$ cat src/rtl/m_ll_queue_ctrl_if.sv
// Handshake bundle between the linked-list queue controller, its push/pop streams and the
// paired free list. The slave modport is the controller's view.
interface m_ll_queue_ctrl_if #(
  parameter int unsigned EN      = 7,
  parameter int unsigned DW      = 8,
  parameter int unsigned CNT_WDT = $clog2(EN + 1)
);
  logic               flush;
  logic               push_vld;
  logic               push_rdy;
  logic [DW-1:0]      push_data;
  logic               pop_vld;
  logic               pop_rdy;
  logic [DW-1:0]      pop_data;
  logic               fl_vld;
  logic               fl_rdy;
  logic [EN-1:0]      fl;
  logic               ret_vld;
  logic               ret_rdy;
  logic [EN-1:0]      ret;
  logic               flush_fl;
  logic [CNT_WDT-1:0] cnt;

  modport slave (
    input  flush, push_vld, push_data, pop_rdy, fl_vld, fl, ret_rdy,
    output push_rdy, pop_vld, pop_data, fl_rdy, ret_vld, ret, flush_fl, cnt
  );

  modport master (
    output flush, push_vld, push_data, pop_rdy, fl_vld, fl, ret_rdy,
    input  push_rdy, pop_vld, pop_data, fl_rdy, ret_vld, ret, flush_fl, cnt
  );
endinterface

$ cat src/rtl/m_ll_queue_ctrl.sv
// Linked-list FIFO controller: entries come one-hot from a free list on push, are chained through
// a next-pointer array, and go back to the free list as they are popped from the head.
module m_ll_queue_ctrl #(
  parameter int unsigned EN      = 7,
  parameter int unsigned DW      = 8,
  parameter int unsigned L2_EN   = $clog2(EN),
  parameter int unsigned CNT_WDT = $clog2(EN + 1)
) (
  input  logic                   clk,
  input  logic                   rst_n,
  m_ll_queue_ctrl_if.slave       bus
);

  logic [DW-1:0]      r_mem  [EN];
  logic [L2_EN-1:0]   r_next [EN];
  logic [L2_EN-1:0]   r_head;
  logic [L2_EN-1:0]   r_tail;
  logic [CNT_WDT-1:0] r_cnt;

  logic [L2_EN-1:0]   w_head_d;
  logic [L2_EN-1:0]   w_tail_d;
  logic [CNT_WDT-1:0] w_cnt_d;
  logic [CNT_WDT-1:0] w_cnt_after_pop;
  logic [L2_EN-1:0]   w_push_idx;
  logic               w_push_rdy;
  logic               w_pop_vld;
  logic               w_push;
  logic               w_pop;

  function automatic logic [L2_EN-1:0] f_onehot2idx(input logic [EN-1:0] oh);
    logic [L2_EN-1:0] idx;
    idx = '0;
    for (int i = 0; i < int'(EN); i++) begin
      if (oh[i]) idx |= L2_EN'(i);
    end
    return idx;
  endfunction

  function automatic logic [EN-1:0] f_idx2onehot(input logic [L2_EN-1:0] idx);
    return EN'(1) << idx;
  endfunction

  // Reset gates the ready/valid outputs so no handshake can complete while rst_n is low.
  assign w_push_rdy = bus.fl_vld & ~bus.flush & rst_n;
  assign w_pop_vld  = (r_cnt != '0) & bus.ret_rdy & ~bus.flush;
  assign w_push     = bus.push_vld & w_push_rdy;
  assign w_pop      = w_pop_vld & bus.pop_rdy;
  assign w_push_idx = f_onehot2idx(bus.fl);

  assign w_cnt_after_pop = r_cnt - CNT_WDT'(w_pop);

  assign bus.push_rdy = w_push_rdy;
  assign bus.fl_rdy   = w_push;
  assign bus.pop_vld  = w_pop_vld;
  assign bus.pop_data = r_mem[r_head];
  assign bus.ret_vld  = w_pop;
  assign bus.ret      = w_pop ? f_idx2onehot(r_head) : '0;
  assign bus.flush_fl = bus.flush & rst_n;
  assign bus.cnt      = r_cnt;

  always_comb begin
    w_head_d = r_head;
    w_tail_d = r_tail;
    w_cnt_d  = r_cnt;
    if (bus.flush) begin
      w_head_d = '0;
      w_tail_d = '0;
      w_cnt_d  = '0;
    end else begin
      if (w_pop) w_head_d = r_next[r_head];
      // A push into a queue that is (or just became) empty starts a new chain.
      if (w_push) begin
        w_tail_d = w_push_idx;
        if (w_cnt_after_pop == '0) w_head_d = w_push_idx;
      end
      w_cnt_d = w_cnt_after_pop + CNT_WDT'(w_push);
    end
  end

  always_ff @(posedge clk or negedge rst_n) begin
    if (!rst_n) begin
      r_head <= '0;
      r_tail <= '0;
      r_cnt  <= '0;
    end else begin
      r_head <= w_head_d;
      r_tail <= w_tail_d;
      r_cnt  <= w_cnt_d;
    end
  end

  // Payload and link storage carry no reset; only entries reachable from head are ever read.
  always_ff @(posedge clk) begin
    if (w_push) begin
      r_mem[w_push_idx] <= bus.push_data;
      if (w_cnt_after_pop != '0) r_next[r_tail] <= w_push_idx;
    end
  end

endmodule

$ cat src/flat_wrapper.sv
// flat-port wrapper written by rule: the top's interface ports become plain ports
module m_ll_queue_ctrl_flat 
#(
  parameter int unsigned EN      = 7,
  parameter int unsigned DW      = 8,
  parameter int unsigned L2_EN   = $clog2(EN),
  parameter int unsigned CNT_WDT = $clog2(EN + 1)
)
  (clk, rst_n, bus_flush, bus_push_vld, bus_push_data, bus_pop_rdy, bus_fl_vld, bus_fl, bus_ret_rdy, bus_push_rdy, bus_pop_vld, bus_pop_data, bus_fl_rdy, bus_ret_vld, bus_ret, bus_flush_fl, bus_cnt);
  m_ll_queue_ctrl_if #(.EN(EN), .DW(DW), .CNT_WDT(CNT_WDT)) bus_i ();
  input  logic clk;
  input  logic rst_n;
  input wire logic [$bits(bus_i.flush)-1:0] bus_flush;
  input wire logic [$bits(bus_i.push_vld)-1:0] bus_push_vld;
  input wire logic [$bits(bus_i.push_data)-1:0] bus_push_data;
  input wire logic [$bits(bus_i.pop_rdy)-1:0] bus_pop_rdy;
  input wire logic [$bits(bus_i.fl_vld)-1:0] bus_fl_vld;
  input wire logic [$bits(bus_i.fl)-1:0] bus_fl;
  input wire logic [$bits(bus_i.ret_rdy)-1:0] bus_ret_rdy;
  output wire logic [$bits(bus_i.push_rdy)-1:0] bus_push_rdy;
  output wire logic [$bits(bus_i.pop_vld)-1:0] bus_pop_vld;
  output wire logic [$bits(bus_i.pop_data)-1:0] bus_pop_data;
  output wire logic [$bits(bus_i.fl_rdy)-1:0] bus_fl_rdy;
  output wire logic [$bits(bus_i.ret_vld)-1:0] bus_ret_vld;
  output wire logic [$bits(bus_i.ret)-1:0] bus_ret;
  output wire logic [$bits(bus_i.flush_fl)-1:0] bus_flush_fl;
  output wire logic [$bits(bus_i.cnt)-1:0] bus_cnt;
  assign bus_i.flush = bus_flush;
  assign bus_i.push_vld = bus_push_vld;
  assign bus_i.push_data = bus_push_data;
  assign bus_i.pop_rdy = bus_pop_rdy;
  assign bus_i.fl_vld = bus_fl_vld;
  assign bus_i.fl = bus_fl;
  assign bus_i.ret_rdy = bus_ret_rdy;
  assign bus_push_rdy = bus_i.push_rdy;
  assign bus_pop_vld = bus_i.pop_vld;
  assign bus_pop_data = bus_i.pop_data;
  assign bus_fl_rdy = bus_i.fl_rdy;
  assign bus_ret_vld = bus_i.ret_vld;
  assign bus_ret = bus_i.ret;
  assign bus_flush_fl = bus_i.flush_fl;
  assign bus_cnt = bus_i.cnt;
  m_ll_queue_ctrl #(.EN(EN), .DW(DW), .L2_EN(L2_EN), .CNT_WDT(CNT_WDT)) u_core (.clk(clk), .rst_n(rst_n), .bus(bus_i));
endmodule
$ cat config.mk
export PLATFORM = ihp-sg13g2
export DESIGN_NAME = m_ll_queue_ctrl_flat
export DESIGN_NICKNAME = d
export VERILOG_FILES = /design/src/rtl/m_ll_queue_ctrl_if.sv /design/src/rtl/m_ll_queue_ctrl.sv /design/src/flat_wrapper.sv
export SDC_FILE = /design/constraint.sdc
export NUM_CORES = 1
export LEC_CHECK = 0
export ABC_AREA = 1
export BUFFER_PORTS_ARGS = -buffer_cell sg13g2_buf_2
export CAP_MARGIN = 25
export CORE_ASPECT_RATIO = 1.2
export CORE_MARGIN = 17
export CORE_UTILIZATION = 55
export DETAILED_ROUTE_END_ITERATION = 16
export GPL_ROUTABILITY_DRIVEN = 0
export GPL_TIMING_DRIVEN = 0
export PLACE_DENSITY = 0.87
export SLEW_MARGIN = 10
export SYNTH_ARGS = -nofsm -noshare
export SYNTH_HDL_FRONTEND = slang
export SYNTH_SLANG_ARGS = --single-unit
$ cat constraint.sdc
create_clock -name clk -period 1.69 [get_ports clk]
set_input_delay 0.169 -clock clk [delete_from_list [all_inputs] [get_ports clk]]
set_output_delay 0.169 -clock clk [all_outputs]
set_load 0.02 [all_outputs]
==> results of run 1 <==
-- registers in the layout, summed over array words and instances, names as in the netlist --
signal	count
u_core.bus.cnt	3
u_core.r_head	3
u_core.r_mem	56
u_core.r_next	21
u_core.r_tail	3
-- power breakdown --
group | switching (mW) | internal (mW) | total, mW
Combinational | 0.147 | 0.0847 | 0.232
Clock | 0.527 | 0.732 | 1.26
Sequential | 0.0357 | 2.89 | 2.92
Total | 0.711 | 3.70 | 4.41
-- critical path: cells and delay by family, from the launching register on --
| kind | cells | cell delay [ns] |
|---|---|---|
| simple gates | 1 | 0.08 |
| compound gates | 2 | 0.37 |
| flops | 1 | 0.22 |
| buf+inv | 4 | 0.41 |
-- area by class of cell --
class                   count  area share, %
flip-flops and latches     86           45.5
tie cells                  77           6.03
repair buffers             76           8.01
plain buffers              16           1.59
multi-input cells         339           31.7
inverters                  38           2.27
clock inverters            10          0.588
clock buffers              17           4.23
-- worst max path at each step --
stage,from,cells after the start,endpoint
global route,u_core.r_head[1],8,bus_pop_data[4]
global placement,bus_fl[3],7,u_core.r_mem[0][5]
CTS,u_core.bus.cnt[1],11,u_core.r_next[6][2]
floorplan,u_core.bus.cnt[1],9,u_core.r_next[0][2]
finish,u_core.r_head[1],7,bus_pop_data[0]
detailed placement,rst_n,9,u_core.r_mem[0][5]
-- layout by cell type, fill, tap and decap left out, drive strengths merged --
master and n:
a21o 3, a21oi 10, a221oi 15, a22oi 17, and2 1, and3 2, buf 109, dfrbpq 86
inv 48, nand2 157, nand3 7, nand3b 1, nand4 8, nor2 34, nor2b 14, nor3 6
o21ai 63, tiehi 77, xnor2 1
-- kinds of logic after synthesis --
| kind of cell | after synthesis | share of synthesized area (%) |
|---|---|---|
| AOI/OAI and AO/OA | 108 | 14.7 |
| buffers and inverters | 56 | 4.68 |
| DFF | 86 | 56.3 |
| xor gates and xnor gates | 1 | 0.194 |
| other | 1 | 0.0969 |
| and+or+nand+nor | 230 | 24.1 |
-- repair_timing --
action / 4_1_cts / 5_1_grt
gates resized for setup: 20 / 12
setup endpoints to repair: 8 / 36
pin swaps: 3 / 8
setup buffers: 3 / 9
-- routing by layer --
layer / wire length (um) / track usage, %
Metal3: 6130 / 12.9
Metal4: 1180 / 0.811
Metal2: 8830 / 27.7
Metal5: 0 / 0
==> run metrics, run 1 <==
status complete, but fails checks; failing checks fanout limit; clock transition at the registers of the reported paths 0.04 ns; total grt overflow 0; hold path start bus_flush; CP Max Fanout 8; Critical Path Sink Type primary output; # IOs between 40 and 50; fin util around 70%; Slew @ Worst Pin around 0.33 ns; antenna violations before repair 0; Layout Skew 0.00291 ns; hold slack final about 0.035 ns; ANT cells 0; fin. max-slew vios 0; Final Hold Vio Count 0; pwr/cell area roughly 480 nW/um^2; post-placement cell area 8580 sq um; DP HPWL between 10000 and 15000 um; crit-path max cell delay roughly 0.23 ns; Post-Layout Cell Count between 600 and 700; FF-to-FF setup slack 0.16 ns; clock sink count 86; PortBufs 43; WP data arrival around 1.4 ns; Core Area approximately 13000 sq um; GRT Total Usage 9.90%; Worst EP required 1.52 ns; area leader, netlist dfrbpq_1; Starting Density between 50% and 60%; Max-Slew Margin vs Limit slightly below 90%; synthesized instance count between 400 and 500; Synth area leaders dfrbpq_1 (56%), nand2_1 (15%), o21ai_1 (7.6%); drt first pass iters 5; Syn. warnings 1; Die Y-Extent roughly 160 um; Tot Pwr between 4 and 5 mW; first-pass GRT wire length 25100 um; Worst setup SP type flip-flop; Post-DRT Antenna Nets 0; Finish-stage setup viols 0; Die Width roughly 140 um; DR vias/cell between 5 and 6; vias in the first global route roughly 3.8k; area of the multi-input gates 2940 sq um; Peak VDD IR around 4300 uV; Worst-Skew Late Latency about 0.34 ns; max-fanout violation count 1; final instance area 9260 sq um; Area Overhead vs Synth 23.6%; share of cells above drive strength 1 14.7%; Final Critical Period roughly 1.6 ns; register area about 4200 sq um; Reg-to-Reg Start u_core.bus.cnt[1]; hold path cells 2; total leakage power roughly 300 nW; Cell variety after synth 25; Hold EP u_core.bus.cnt[1]; worst min path class in -> reg; max cap viols 0; period utilization a little over nine tenths; register area share after synthesis 56.3%; Root Buffer buf_4; clk buf depth 2; drt wl/cell 24.5 um; Routed WL between 15000 and 20000 um; Fillers 637; CTS Buf Count 17; CP cell instances nor2_2 > buf_8 > buf_2 > buf_4 > a221oi_1 > a22oi_1 > buf_2; Synth Register Bits 86; vias after detailed routing approximately 3.9k; post-route setup TNS 0 ns; Net count, final 673; worst reg2reg path depth 13; top_reg_cell synth dfrbpq_1; Syn Area/Cell between 15 and 20 sq um; Inst Count DP 622; top-count cell post-synth nand2_1; CTS tree built; RR Endpoint u_core.r_next[5][2]; Crit Path Class reg -> out; Post-Syn Area 7490 sq um; Crit-path slowest cell a221oi_1; Top cell by count, worst path buf_2; # DRC 0; Iteration-0 DRC Markers between 200 and 300; # Taps 0; # rows 33; largest net degree at the start of global routing 17; Final WS setup 0.0844 ns; H-tree depth 4; worst slack, placed -0.213 ns; hold buffer count at CTS 0; die area about 23000 sq um; Peak Freq just over 0.6 GHz; top cells by count, synth nand2_1 (153), dfrbpq_1 (86), o21ai_1 (63); area share of the largest cell type after synthesis between 50% and 60%
Power figures use the tool's default switching activity.
==> inputs of run 2 (changes only) <==
==> constraint.sdc (replaced) <==
create_clock -name clk -period 2.1 [get_ports clk]
set_input_delay 0.21 -clock clk [delete_from_list [all_inputs] [get_ports clk]]
set_output_delay 0.21 -clock clk [all_outputs]
set_load 0.02 [all_outputs]
==> run 2 against run 1 <==
Effect of this change:
- the flow still finishes with violations (fanout limit)
- count of clock-buffer cells in the layout stayed put
- clock skew decreased by 0.00076 ns
- via count down 1.0%
- wire length decreased by 2.1%
- non-clock buffer count down 10
- critical path type unchanged
- largest power group unchanged
- highest routed layer unchanged
==> run metrics, run 2 (synthesis gave the netlist of run 1 again) <==
total grt overflow 0 (unchanged); Critical Path Sink Type primary output; commonest non-fill, non-tap cells in the layout nand2_1 (153), dfrbpq_1 (86), tiehi (77); Die Width 141 um (unchanged); largest net degree at the start of global routing 17 (unchanged); max cap viols 0 (unchanged); period utilization 92.7%; Iteration-0 DRC Markers 323 (+21%); failing checks fanout limit; clk buf depth 2 (unchanged); H-tree depth 4 (unchanged); die area 22700 sq um (unchanged); Worst setup SP type flip-flop; gr busiest metal Metal2; clock sink count 86 (unchanged); fin. max-slew vios 0 (unchanged); total leakage power 301 nW (+2.0%); most common cell after layout, fill and taps aside nand2_1; ANT cells 0 (unchanged); Die Y-Extent 162 um (unchanged); top flop regs u_core.r_mem x56, u_core.r_next x21; Crit Path Class reg -> out; # DRC 0 (unchanged); Tot Pwr 3.53 mW (-20%); status complete, but fails checks; Post-DRT Antenna Nets 0 (unchanged); max FFs per register 56 (unchanged); max-fanout violation count 1 (unchanged); Peak Freq around 0.5 GHz; DP HPWL 12300 um (unchanged); area of the multi-input gates 2920 sq um (-0.56%); # IOs 45 (unchanged); RSZ-0062 raised after global routing false; Layout Skew 0.00215 ns (-0.000760 ns); drt first pass iters 5 (unchanged); Metal2 usage 27.8% (+0.081 points); PortBufs 43 (unchanged); Final Critical Period just under 2 ns; Max-Slew Margin vs Limit 87.8% (+0.88 points); share of cells above drive strength 1 12.3% (-2.4 points); Net count, final 663 (-1.5%); most flop-heavy register u_core.r_mem; Metal3 Use GR 12.9% (-0.062 points); vias in the first global route 3797 (-0.47%); Peak VDD IR 3510 uV (-19%); fin util 68.3% (-1.6 points); Starting Density 56.6% (unchanged); clock transition at the registers of the reported paths 0.04 ns (about the same); GRT Total Usage 9.83% (-0.071 points); CTS Buf Count 17 (unchanged); CTS tree built; grt Metal4 use 0.487% (-0.32 points); antenna violations before repair 0 (unchanged); Finish-stage setup viols 0 (unchanged); Final Hold Vio Count 0 (unchanged); Root Buffer buf_4; DR vias/cell 6.01 (+0.51%); # Taps 0 (unchanged); WP data arrival 1.74 ns (+0.30 ns); drt wl/cell 24.3 um (-0.59%); Worst-Skew Late Latency 0.33 ns (about the same); first-pass GRT wire length 25000 um (-0.72%); Routed WL 15800 um (-2.1%); pwr/cell area 391 nW/um^2 (-18%); register area 4210 sq um (about the same); Worst EP required 1.89 ns (+0.37 ns); post-route setup TNS 0 ns (unchanged); vias after detailed routing 3898 (-1.0%); Inst Count DP 622 (unchanged); hold slack final 0.0751 ns (+0.0405 ns); Post-Layout Cell Count 649 (-1.5%); # rows 33 (unchanged); CP Max Fanout 8 (unchanged); Fillers 660 (+3.6%); Area Overhead vs Synth 20.7%; Core Area 13200 sq um (unchanged); Slew @ Worst Pin 0.305 ns (-0.0219 ns); worst min path class in -> reg
run 2: critical path, cell delays in order, from the launching register on:
cell and delay, ns:
dfrbpq_1 0.24, inv_1 0.05, nor2_1 0.11, buf_1 0.15, buf_2 0.17, buf_1 0.13, buf_2 0.15, a221oi_1 0.14
a22oi_1 0.13, buf_2 0.13
run 2: per-layer routing:
layer   up-vias  wire length, um  share of wire, %
Metal3      219             6030                38
Metal4        0             1410               8.9
Metal5        -                0                 0
Metal2     1755             8360                53
Metal1     1924                -                 -
run 2: worst paths after layout:
| check | startpoint | endpoint | slack [ns] | cells after the start |
|---|---|---|---|---|
| setup / recovery | u_core.r_head[0] | bus_pop_data[0] | 0.15 | 9 |
| hold / removal | bus_flush | u_core.r_head[0] | 0.08 | 2 |
| setup reg to reg | u_core.bus.cnt[1] | u_core.r_next[6][2] | 0.41 | 11 |
| hold reg to reg | u_core.r_mem[2][4] | u_core.r_mem[2][4] | 0.29 | 2 |
| max in group asynchronous | rst_n | u_core.r_head[2] | 1.73 | 2 |
| min in group asynchronous | rst_n | u_core.r_tail[1] | 0.09 | 1 |
run 2: layout make-up:
class                      instances  share of cell area, %
multi-input combinational        339                   32.3
buffer                            18                   1.57
clock inverter                    10                  0.602
clock buffer                      17                   4.33
tie                               77                   6.18
sequential                        86                   46.6
timing repair buffer              64                   6.10
inverter                          38                   2.31
run 2: where the power goes:
part | total (mW) | internal, mW | switching [mW]
clock network | 1.01 | 0.589 | 0.420
registers | 2.35 | 2.32 | 0.0284
logic | 0.175 | 0.0594 | 0.116
run 2: through the flow:
| step | cell area, sq um | setup WS, ns |
|---|---|---|
| after floorplan | 8040 | 0.839 |
| after global placement | 8430 | 0.469 |
| after detailed placement | 8580 | 0.156 |
| after CTS | 9030 | 0.0113 |
| after global routing | 9040 | 0.00936 |
| final | 9040 | 0.153 |
run 2: repair_timing:
action | 4_1_cts | 5_1_grt
setup buffers | 0 | 0
resized for setup | 1 | 5
hold buffers | 0 | 0
endpoints found under the setup margin | 1 | 8
==> inputs of run 3 (changes only) <==
==> constraint.sdc (replaced) <==
create_clock -name clk -period 2.1 [get_ports clk]
set_input_delay 0.42 -clock clk [delete_from_list [all_inputs] [get_ports clk]]
set_output_delay 0.42 -clock clk [all_outputs]
set_load 0.02 [all_outputs]
==> run 3 against run 2 <==
Effect of this change:
- the flow still finishes with violations (fanout limit)
- critical path depth is 1 lower
- power rose by 0.14%
- global-route usage is essentially flat
- clock power about the same
- setup slack got worse by 0.034 ns
- die area did not move
- utilization increased by 0.30 points
- sequential share of layout area fell by 0.18 points
==> run metrics, run 3 (synthesis gave the netlist of run 1 again) <==
# DRC 0 (unchanged); ANT cells 0 (unchanged); CP Capture Point bus_pop_data[0]; Core Area 13200 sq um (unchanged); Top Metal Used Metal5; clk buf depth 2 (unchanged); Max-Slew Margin vs Limit 86.9% (-0.93 points); # rows 33 (unchanged); clock transition at the registers of the reported paths 0.04 ns (about the same); max-fanout violation count 1 (unchanged); Reg-to-Reg Start u_core.bus.cnt[1]; Tot Pwr 3.54 mW (+0.14%); H-tree depth 4 (unchanged); Slew @ Worst Pin 0.329 ns (+0.0232 ns); max cap viols 0 (unchanged); Iteration-0 DRC Markers 293 (-9.3%); FF-to-FF setup slack 0.39 ns (-0.02 ns); Peak VDD IR 3510 uV (-0.14%); GRT Total Usage 9.84% (+0.013 points); fin. max-slew vios 0 (unchanged); commonest non-fill, non-tap cells in the layout nand2_1 (152), dfrbpq_1 (85), tiehi (77); Metal4 routed WL 1180 um (-16%); # Taps 0 (unchanged); total grt overflow 0 (unchanged); top flop regs u_core.r_mem x56, u_core.r_next x21; Critical Path Sink Type primary output; Metal3 Wirelength 6020 um (-0.17%); Worst setup SP type flip-flop; Layout Skew 0.00310 ns (+0.000957 ns); clock sink count 86 (unchanged); fin util 68.6% (+0.30 points); RSZ-0062 raised after global routing true; vias after detailed routing 3893 (-0.13%); period utilization 94.3% (+1.6 points); CTS Buf Count 17 (unchanged); Area Overhead vs Synth 21.3%; Fillers 649 (-1.7%); Worst EP required 1.68 ns (-0.21 ns); CP Max Fanout 8 (unchanged); Final Hold Vio Count 0 (unchanged); Die Y-Extent 162 um (unchanged); WL Metal2 8590 um (+2.8%); vias in the first global route 3802 (+0.13%); status complete, but fails checks; DP HPWL 12300 um (unchanged); Post-DRT Antenna Nets 0 (unchanged); hold buffer count at CTS 0 (unchanged); worst min path class in -> async; WP data arrival 1.56 ns (-0.18 ns); Crit Path Class reg -> out; Starting Density 56.6% (unchanged); Peak Freq 0.505 GHz (-1.7%); # IOs 45 (unchanged); max FFs per register 56 (unchanged); Worst-Skew Late Latency 0.34 ns (about the same); DR vias/cell 6.01 (about the same); RR Endpoint u_core.r_next[4][1]; PortBufs 43 (unchanged); Net count, final 662 (-0.15%); share of cells above drive strength 1 13.3% (+0.94 points); drt first pass iters 5 (unchanged); drt wl/cell 24.4 um (about the same); most flop-heavy register u_core.r_mem; Finish-stage setup viols 0 (unchanged); pwr/cell area 390 nW/um^2 (-0.30%); most common cell after layout, fill and taps aside nand2_1; failing checks fanout limit; largest net degree at the start of global routing 17 (unchanged); Final Critical Period 1.98 ns (+0.0337 ns); Routed WL 15800 um (about the same); Die Width 141 um (unchanged); Root Buffer buf_4; total leakage power 301 nW (about the same); antenna violations before repair 0 (unchanged); die area 22700 sq um (unchanged); CTS tree built; worst reg2reg path depth 11 (unchanged); first-pass GRT wire length 25000 um (about the same); Crit. Startpoint u_core.r_head[1]
[run 3: what timing repair did]
item,4_1_cts,5_1_grt
setup endpoints to repair,8,9
cloned,0,0
setup buffers,0,0
gates resized for setup,9,9
[run 3: critical path: stages (launching register included)]
cell	delay, ns
dfrbpq_1	0.23
nor2_2	0.07
buf_2	0.10
buf_4	0.11
buf_1	0.10
buf_4	0.11
a221oi_1	0.22
a22oi_1	0.14
buf_2	0.13
[run 3: cell type report]
cell class / instances / area (sq um) / area share [%]
plain buffers: 17 / 136 / 1.50
clock inverters: 10 / 54.4 / 0.599
repair buffers: 64 / 588 / 6.47
clock buffers: 17 / 392 / 4.31
tie cells: 77 / 559 / 6.15
flip-flops and latches: 86 / 4210 / 46.4
multi-input cells: 339 / 2930 / 32.3
inverters: 38 / 209 / 2.30
[run 3: worst min-delay path by stage]
stage	from	to	slack, ns	cells after the start
floorplan	u_core.r_mem[1][4]	u_core.r_mem[1][4]	0.27	2
global placement	u_core.r_mem[1][4]	u_core.r_mem[1][4]	0.28	2
detailed placement	u_core.r_mem[2][4]	u_core.r_mem[2][4]	0.28	2
CTS	bus_flush	u_core.bus.cnt[2]	0.28	2
global route	rst_n	u_core.r_tail[1]	0.27	1
finish	rst_n	u_core.r_tail[2]	0.29	1
[run 3: stage by stage]
stage	TNS [ns]	instance area (sq um)	setup WS [ns]	instances	hold slack, ns
final	0	9080	0.120	648	0.288
after floorplan	0	8040	0.643	558	0.268
after CTS	0	9050	0.00417	649	0.276
after detailed placement	-0.486	8580	-0.0544	622	0.282
after global placement	0	8430	0.259	601	0.278
after global routing	-0.000337	9080	-0.000337	648	0.268
[run 3: power by group]
group | switching [mW] | total, mW | internal (mW)
Sequential | 0.0287 | 2.35 | 2.32
Clock | 0.422 | 1.01 | 0.589
Combinational | 0.116 | 0.177 | 0.0615
Total | 0.567 | 3.54 | 2.97
[run 3: per-layer routing]
metal / up-vias / track usage [%]
Metal1: 1927 / -
Metal2: 1765 / 27.7
Metal3: 199 / 12.9
Metal4: 2 / 0.629
Metal5: - / 0
